===== config.mk =====
export PLATFORM = ihp-sg13g2
export DESIGN_NAME = alu_seq_ctrl
export DESIGN_NICKNAME = d
export VERILOG_FILES = /design/src/rtl/alu_seq_ctrl.sv
export SDC_FILE = /design/constraint.sdc
export NUM_CORES = 1
export LEC_CHECK = 0
export ABC_AREA = 1
export BUFFER_PORTS_ARGS = -buffer_cell sg13g2_buf_1
export CORE_AREA = 20 20 83 86
export CTS_BUF_LIST = sg13g2_buf_8
export DETAILED_ROUTE_END_ITERATION = 8
export DIE_AREA = 0 0 103 106
export REMOVE_ABC_BUFFERS = 1
export SLEW_MARGIN = 5
export SYNTH_ARGS = -nofsm -noshare
export SYNTH_HDL_FRONTEND = slang
export SYNTH_SLANG_ARGS = --single-unit

===== constraint.sdc =====
create_clock -name Clock -period 1.7 [get_ports Clock]
set_clock_uncertainty 0.1 [all_clocks]
set_input_delay 0.34 -clock Clock [delete_from_list [all_inputs] [get_ports Clock]]
set_output_delay 0.34 -clock Clock [all_outputs]
set_load 0.005 [all_outputs]

===== src/rtl/alu_seq_ctrl.sv =====
// Multicycle control sequencer for the 16-bit bus processor (R0..R7, A, G, ALU).
// Define ALU_SEQ_ILLEGAL_TRAP_EN to trap illegal opcodes into a sticky Error flag.
module alu_seq_ctrl #(
    parameter logic [2:0] ALU_ADD    = 3'b000,
    parameter logic [2:0] ALU_SUB    = 3'b001,
    parameter logic [2:0] ALU_NAND   = 3'b010,
    parameter logic [2:0] ALU_PASS_A = 3'b100
) (
    input  logic        Clock,
    input  logic        Resetn,
    input  logic        Run,
    input  logic [15:0] DIN,
    output logic        IRin,
    output logic [7:0]  Rout,
    output logic [7:0]  Rin,
    output logic        DINout,
    output logic        Gout,
    output logic        Ain,
    output logic        Gin,
    output logic [2:0]  OpSelect,
    output logic        Done,
    output logic        Busy,
    output logic        Error
);

    localparam logic [1:0] T0 = 2'd0;
    localparam logic [1:0] T1 = 2'd1;
    localparam logic [1:0] T2 = 2'd2;
    localparam logic [1:0] T3 = 2'd3;

    localparam logic [2:0] OP_MV   = 3'b000;
    localparam logic [2:0] OP_MVI  = 3'b001;
    localparam logic [2:0] OP_ADD  = 3'b010;
    localparam logic [2:0] OP_SUB  = 3'b011;
    localparam logic [2:0] OP_NAND = 3'b100;

    logic [1:0] step_q, step_d;
    logic [8:0] ir_q, ir_d;

    logic [2:0] opcode, x_sel, y_sel;
    logic       is_alu_op;
    logic       trap;

    logic       irin_c, dinout_c, gout_c, ain_c, gin_c, done_c;
    logic [7:0] rout_c, rin_c;
    logic [2:0] opsel_c;

    // Only the low nine bits of DIN carry the instruction.
    logic unused_din_hi;
    assign unused_din_hi = ^DIN[15:9];

    function automatic logic [7:0] one_hot(input logic [2:0] idx);
        one_hot = 8'b0000_0001 << idx;
    endfunction

    assign opcode    = ir_q[8:6];
    assign x_sel     = ir_q[5:3];
    assign y_sel     = ir_q[2:0];
    assign is_alu_op = (opcode == OP_ADD) || (opcode == OP_SUB) || (opcode == OP_NAND);

    always_comb begin
        // NOTE: every always_comb output gets a default first so no path leaves it unassigned (no latch).
        ir_d     = ir_q;
        irin_c   = 1'b0;
        rout_c   = '0;
        rin_c    = '0;
        dinout_c = 1'b0;
        gout_c   = 1'b0;
        ain_c    = 1'b0;
        gin_c    = 1'b0;
        opsel_c  = ALU_PASS_A;
        done_c   = 1'b0;
        trap     = 1'b0;

        case (step_q)
            T0: begin
                irin_c = Run;
                if (Run) begin
                    ir_d = DIN[8:0];
                end
            end
            T1: begin
                case (opcode)
                    OP_MV: begin
                        rout_c = one_hot(y_sel);
                        rin_c  = one_hot(x_sel);
                        done_c = 1'b1;
                    end
                    OP_MVI: begin
                        dinout_c = 1'b1;
                        rin_c    = one_hot(x_sel);
                        done_c   = 1'b1;
                    end
                    OP_ADD, OP_SUB, OP_NAND: begin
                        rout_c = one_hot(x_sel);
                        ain_c  = 1'b1;
                    end
                    default: begin
`ifdef ALU_SEQ_ILLEGAL_TRAP_EN
                        trap   = 1'b1;
`else
                        done_c = 1'b1;
`endif
                    end
                endcase
            end
            T2: begin
                if (is_alu_op) begin
                    rout_c = one_hot(y_sel);
                    gin_c  = 1'b1;
                    case (opcode)
                        OP_ADD:  opsel_c = ALU_ADD;
                        OP_SUB:  opsel_c = ALU_SUB;
                        default: opsel_c = ALU_NAND;
                    endcase
                end
            end
            default: begin
                if (is_alu_op) begin
                    gout_c = 1'b1;
                    rin_c  = one_hot(x_sel);
                    done_c = 1'b1;
                end
            end
        endcase
    end

    // T0 waits for Run; any finishing or trapping step falls back to T0.
    always_comb begin
        if (step_q == T0) begin
            step_d = Run ? T1 : T0;
        end else if (done_c || trap) begin
            step_d = T0;
        end else begin
            step_d = step_q + 2'd1;
        end
    end

    always_ff @(posedge Clock or negedge Resetn) begin
        if (!Resetn) begin
            step_q <= T0;
            // NOTE: IR is reset too, so decode never sees X after reset release.
            ir_q   <= '0;
        end else begin
            // NOTE: sequential state uses non-blocking assignments only.
            step_q <= step_d;
            ir_q   <= ir_d;
        end
    end

`ifdef ALU_SEQ_ILLEGAL_TRAP_EN
    logic error_q, error_d;

    assign error_d = error_q | trap;

    always_ff @(posedge Clock or negedge Resetn) begin
        if (!Resetn) begin
            error_q <= 1'b0;
        end else begin
            error_q <= error_d;
        end
    end

    assign Error = error_q;
`else
    assign Error = 1'b0;
`endif

    // Outputs are forced idle while reset is held, even if Run is high.
    assign IRin     = Resetn & irin_c;
    assign Rout     = Resetn ? rout_c : 8'h00;
    assign Rin      = Resetn ? rin_c : 8'h00;
    assign DINout   = Resetn & dinout_c;
    assign Gout     = Resetn & gout_c;
    assign Ain      = Resetn & ain_c;
    assign Gin      = Resetn & gin_c;
    assign OpSelect = Resetn ? opsel_c : ALU_PASS_A;
    assign Done     = Resetn & done_c;
    assign Busy     = Resetn & (step_q != T0);

endmodule


* Yosys cells after proc, flatten, opt, wreduce, memory -nomap -nowiden
Index checks and enable logic that the tools add are counted.
** Operators by class
- Add/subtract/negate cells :: 1
- Eq/ne operators :: 6
- Shift-type cells :: 2
- Multiplexer cells :: 25
- Bitwise logic cells :: 7
- Reduce and logical (&&, ||, !) cells :: 10
** Operator list (count)
- $pmux 8 s2 :: 3
- $mux 8 :: 5
- $shl 1x3->8 const A :: 2
- $mux 1 :: 10
- $mux 3 :: 3
- $and 1x1->1 :: 7
- $eq 3x2->1 const B :: 2
- $reduce_or 3->1 :: 2
- $mux 2 :: 2
- $pmux 2 s2 :: 1
- $reduce_or 2->1 :: 2
- $eq 3x1->1 const B :: 1
- $eq 3x3->1 const B :: 1
- $logic_not 3->1 :: 1
- $add 2x1->2 const B :: 1
- $eq 2x1->1 const B :: 1
- $eq 2x2->1 const B :: 1
- $logic_not 2->1 :: 1
- $logic_or 1x1->1 :: 2
- $pmux 1 s2 :: 1
- $reduce_and 2->1 :: 1
- $reduce_bool 2->1 :: 1
** Storage, ports and cells
- Bits in registers :: 11
- Bits of input ports :: 19
- Output and inout bits :: 27
- Logic and storage cells :: 53

* Depth between registers and ports, before layout
Gate-level depths: netlist of run 1.
- Depth after elaboration :: 7
- Gate-level depth with buffers :: 7
- Depth with buffers taken out :: 7

* Least setup slack after synthesis of run 1
No wires, ideal clock.
- Path type :: input to output
- Start :: input Resetn
- End :: output Rout[0]
- Arrival time :: 777 ps
- Data required time :: 1260 ps
- Slack :: 483 ps
- Cell stages on the path :: 6
- Path buffers :: 0
- Cells stage by stage :: nand2_1 -> nor2_2 -> inv_1 -> a21oi_2 -> nand2_1 -> nand2_1
** On the way
- Word-level cells in the longest chain between the ends :: 1
** RTL lines
- from (decl) :: RTL line 10 : input logic Resetn,
- $mux 8 :: RTL line 171 : assign Rout = Resetn ? rout_c : 8'h00;
- to (decl) :: RTL line 14 : output logic [7:0] Rout,
No other way between the ends.

* Worst setup path in the final report of run 1
- Start :: input Resetn
- End :: output Rout[2]
Same word-level chain as after synthesis.

==> out/results.ini, run 1 <==
[run_status]
outcome = complete, no violations

[placed_design]
io_buffers = 37
dpl.cell_count = 152
place_congestion = 0.559
hpwlAfterDp_mm = 2.83

[power_and_ir_drop]
intPower_uw = 802
clkPwrFrac_pct = 16.9
power_switching_uw = 355
pwr-share-comb_pct = 31.9
powerDensity_nw_per_um2 = 651
seq_power_share_pct = 51.2
peakVddDrop_mv = 6.23
leakage_uw = 0.133
p_sw_share_pct = 30.7

[sta]
whs_ps = 234
fin_tns_setup_ps = 0
rsz0062_at_grt = false
slew_viol_final = 0
slew_headroom_pct = 93.0
setup_viol = 0
fmax_mhz = 649
drv_fanout = 0
hold_violations = 0
layout_min_cycle_time_ps = 1540
post-route-period-util_pct = 90.6
tightestPinTransition_ps = 175

[grt]
antenna_found_initial = 0
grt_pass1_vias = 826
grt_use_total_pct = 4.31
grt_max_degree = 9
grt_pass1_wl_mm = 5.13
overflow = 0

[clock_tree]
cts_hold_buf = 0
cts_tree = built
clockBufferDepth = 2
clk_pin_slew_worst_paths_ps = 30
numCtsBuffers = 3
insertion_delay_ps = 120
cts_max_level = 1
post_cts_resized = 0
clockRootBuffer = buf_8
cts_sinks = 11
post-cts-setup-buffers = 0

[synth]
ys_seq_area_share_pct = 38.0
ys_ff_latch = 11
synth_warnings = 1
synth_top_area_share_pct = 38.0
postSynthCellCount = 112
ys_top_cells_by_area = dfrbpq_1, nand2_1, nand3_1
yosysUniqueCellTypes = 21
synth_area_per_cell_um2 = 12.7
netlist_area_um2 = 1420
synth_top_area_cell = dfrbpq_1

[critical_path]
slowest_stage = buf_1
critical_path.top_delay_family = buffers and inverters
critical_path_buf_inv_count = 4
cp.arrival_ps = 1100
critPathLaunchType = input port
cp_cell_sequence = buf_1, nand2_1, nor2_2, inv_1, a21oi_2, buf_1, nand2_1, nand2_1, buf_1
r2r_slack_ps = 710
endpoint_kind = primary output
worst-setup-path-type = in -> out
slowest_delay_ps = 150
path_max_fanout = 8
crit_required_ps = 1260

[drt]
dr.first_iter.drc_count = 23
wire_per_inst_um = 20.5
drc = 0
first_pass_iters = 4
vias_per_cell = 5.02
routed_wl_mm = 3.21
vias = 783
antenna_left = 0

[layout]
nets = 176
syn_to_final_growth_pct = 25.3
n_antenna_cell = 0
nFillCells = 237
drive_gt1_share_pct = 10.9
layout.cells.non_filler = 156

[floorplanning]
dieArea_um2 = 10900
rows = 16
core_area_um2 = 3770
start_util_pct = 37.6
n_tap_cell = 0
chipWidth_um = 103
ioPinCount = 46
fp.dieH_um = 106

[flow_run]
maxCapViolCount = 0

[hold_path]
hold_path_class = reg -> reg

## metrics by stage
step	worst slack (ps)	cell area, um^2	total power [uW]	utilization [%]
6_report	160	1780	1160	47.1
5_1_grt	29.3	1780	1230	47.1
4_1_cts	154	1780	1170	47.1
3_5_place_dp	154	1700	969	45.1
3_3_place_gp	184	1700	953	45.1
2_1_floorplan	483	1400	855	-
## area by class of cell
class | count | area (um^2) | area share, %
Tie cell | 1 | 7.26 | 0.408
Inverter | 14 | 79.8 | 4.49
Multi-Input combinational cell | 84 | 771 | 43.4
Clock buffer | 3 | 70.8 | 3.98
Clock inverter | 1 | 5.44 | 0.306
Sequential cell | 11 | 539 | 30.3
Timing Repair Buffer | 42 | 305 | 17.1
## power groups by stage
stage	Sequential [uW]	Combinational (uW)	Clock, uW
after floorplan	578	277	0
after global placement	594	358	0
after detailed placement	597	372	0
after CTS	594	372	201
after global routing	608	412	209
final	593	369	195
## worst paths after layout
| check | from | end | cells after the start |
|---|---|---|---|
| max in group asynchronous | Resetn | ir_q[0] | 2 |
| min in group asynchronous | Resetn | step_q[1] | 2 |
| min reg2reg | ir_q[8] | ir_q[8] | 2 |
| min | ir_q[8] | ir_q[8] | 2 |
| max | Resetn | Rout[2] | 9 |
| max reg2reg | step_q[0] | ir_q[7] | 4 |
## sequential cells by signal (all words and copies together), names as in the netlist
| name | flops |
|---|---|
| step_q | 2 |
| ir_q | 9 |
## kinds of logic (layout without fill, tap and decap cells)
logic type / after synthesis / in the layout / share of synthesized area, %
buffers and inverters: 16 / 60 / 7.16
other: 1 / 1 / 0.512
AO/OA/AOI/OAI: 10 / 10 / 6.78
multiplexers: 3 / 3 / 3.96
AND/OR/NAND/NOR: 71 / 71 / 43.6
flip-flops: 11 / 11 / 38.0
## worst min-delay path: stages (launching register included)
cell and delay [ps]:
dfrbpq_1 190, inv_2 60, a21oi_1 60
## per-layer routing
metal | track usage (%) | vias up | wire length, um
Metal5 | 0 | - | 0
Metal4 | 0 | 0 | 8
Metal3 | 7.18 | 4 | 1610
Metal2 | 10.5 | 325 | 1590
Metal1 | - | 454 | -
## layout by cell type (no fill, tap or decap), types with 2 or more instances in the layout
cell type	synthesis	final
nand2_2	6	6
mux2_1	2	2
a21oi_1	6	6
nand3_1	11	11
nand2_1	18	18
nor2b_1	10	10
inv_1	12	13
buf_8	0	3
buf_1	1	42
nor2_2	2	2
o21ai_1	3	3
dfrbpq_1	11	11
nor2_1	12	12
inv_2	2	2
nor3_1	9	9
## synth_stat cells, drive strengths merged
cell	n
dfrbpq	11
tielo	1
mux2	3
buf	2
nand3b	1
nor2	14
nor3	10
nor2b	11
inv	14
o21ai	3
a21oi	7
nand3	11
nand2	24
(Power assumes the default switching activity.)
==> inputs of run 2 (changes only) <==
--- a/config.mk
+++ b/config.mk
@@ -11,7 +11,6 @@
 export CTS_BUF_LIST = sg13g2_buf_8
 export DETAILED_ROUTE_END_ITERATION = 8
 export DIE_AREA = 0 0 103 106
-export REMOVE_ABC_BUFFERS = 1
 export SLEW_MARGIN = 5
 export SYNTH_ARGS = -nofsm -noshare
 export SYNTH_HDL_FRONTEND = slang
==> run 2 against run 1 <==
Effect of this change:
- global-route usage is 0.13 points lower
- wire length is 2.8% lower
- worst setup slack better by 23 ps
- via count is 1.1% lower
==> out/results.ini, run 2 (synthesis results as in run 1) <==
[critical_path]
critPathLaunch = Resetn
reg2regPathDepth = 4  ; unchanged
slowest_stage = buf_2
critPathLaunchType = input port
cp_cell_sequence = buf_1, nand2_1, nor2_2, inv_1, a21oi_2, buf_2, nand2_1, nand2_1, buf_1
critPathMostFrequentCell = nand2_1
worst-setup-path-type = in -> out
crit_required_ps = 1260  ; about the same
r2r_start = step_q[0]
endpoint_kind = primary output
cp.arrival_ps = 1080  ; -20 ps
slowest_delay_ps = 120  ; -30 ps
path_max_fanout = 5  ; -3

[clock_tree]
insertion_delay_ps = 120  ; about the same
cts_sinks = 11  ; unchanged
cts_hold_buf = 0  ; unchanged
post-cts-setup-buffers = 0  ; unchanged
cts_tree = built
clk_pin_slew_worst_paths_ps = 30  ; about the same
cts_max_level = 1  ; unchanged
clockBufferDepth = 2  ; unchanged
post_cts_resized = 0  ; unchanged
numCtsBuffers = 3  ; unchanged
clockRootBuffer = buf_8

[layout]
final_area_um2 = 1780  ; +0.10%
reg_top3 = ir_q: 9 flops, step_q: 2 flops
regMostFlops = ir_q
nets = 176  ; unchanged
drive_gt1_share_pct = 11.5  ; +0.64 points
final_common_cell = buf_1
syn_to_final_growth_pct = 25.4
post-route-util_pct = 47.2  ; +0.048 points
n_antenna_cell = 0  ; unchanged
largest_reg_flops = 9  ; unchanged
final_cell_mix = buf_1, nand2_1, inv_1, nor2_1

[run_status]
outcome = complete, no violations

[grt]
overflow = 0  ; unchanged
grt_pass1_wl_mm = 5.04  ; -1.7%
grt_use_total_pct = 4.17  ; -0.13 points
grt_pass1_vias = 868  ; +5.1%
grt_max_degree = 9  ; unchanged
antenna_found_initial = 0  ; unchanged

[sta]
slew_headroom_pct = 92.1  ; -0.88 points
fin_tns_setup_ps = 0  ; unchanged
tightestPinTransition_ps = 197  ; +22.0 ps
drv_fanout = 0  ; unchanged
post-route-period-util_pct = 89.2  ; -1.3 points
hold_violations = 0  ; unchanged
layout_min_cycle_time_ps = 1520  ; -22.8 ps
fmax_mhz = 659  ; +1.5%
whs_ps = 232  ; -2.25 ps
setup_viol = 0  ; unchanged
slew_viol_final = 0  ; unchanged
rsz0062_at_grt = false

[floorplanning]
ioPinCount = 46  ; unchanged
n_tap_cell = 0  ; unchanged
start_util_pct = 37.6  ; unchanged
chipWidth_um = 103  ; unchanged
rows = 16  ; unchanged
core_area_um2 = 3770  ; unchanged
fp.dieH_um = 106  ; unchanged
dieArea_um2 = 10900  ; unchanged

[power_and_ir_drop]
peakVddDrop_mv = 4.08  ; -34%
leakage_uw = 0.131  ; -1.7%
powerDensity_nw_per_um2 = 647  ; -0.56%

[flow_run]
maxCapViolCount = 0  ; unchanged

[drt]
dr.first_iter.drc_count = 27  ; +17%
vias_per_cell = 4.96  ; -1.1%
antenna_left = 0  ; unchanged
first_pass_iters = 4  ; unchanged
wire_per_inst_um = 20.0  ; -2.8%
routed_wl_mm = 3.12  ; -2.8%
vias = 774  ; -1.1%
drc = 0  ; unchanged

[placed_design]
dpl_cell_area_um2 = 1700  ; +0.11%
hpwlAfterDp_mm = 2.76  ; -2.2%
place_congestion = 0.567  ; +1.4%
io_buffers = 37  ; unchanged

[hold_path]
hp-start = ir_q[8]
hold_path_class = reg -> reg
hold_depth = 2  ; unchanged

[synth]
synth_nets = 131

-- run 2: area by class of cell --
cell class,instances,area (um^2)
fillers,245,1990
multi-input cells,84,771
flip-flops and latches,11,539
repair buffers,42,307
inverters,14,79.8
clock buffers,3,70.8
tie cells,1,7.26
clock inverters,1,5.44
-- run 2: per-stage QoR --
step	setup WS, ps	cells	power (uW)
final	183	156	1150
after global placement	204	152	955
after floorplan	483	112	863
after detailed placement	184	152	966
after global routing	105	156	1230
after CTS	183	156	1160
-- run 2: report_power, final --
| part | internal, uW | switching, uW |
|---|---|---|
| Sequential | 512 | 80.0 |
| Combinational | 159 | 207 |
| Clock | 132 | 61.5 |
| Total | 803 | 349 |
-- run 2: path summary, 6_finish.rpt --
path	endpoint	slack, ps
max	Rout[3]	180
min	ir_q[8]	230
max reg2reg	ir_q[0]	730
min reg2reg	ir_q[8]	230
max in group asynchronous	ir_q[4]	920
min in group asynchronous	step_q[0]	470
-- run 2: critical path: cells and delay by family --
kind / cells / cell delay, ps
buf+inv: 4 / 340
simple gates: 4 / 280
compound gates: 1 / 110
-- run 2: metal layers --
metal / global-route usage [%] / wire length, um / vias up / share of wire (%)
Metal2: 9.06 / 1450 / 313 / 46
Metal5: 0 / 2 / - / 0.064
Metal1: - / - / 453 / -
Metal4: 0 / 8 / 2 / 0.26
Metal3: 7.77 / 1660 / 6 / 53
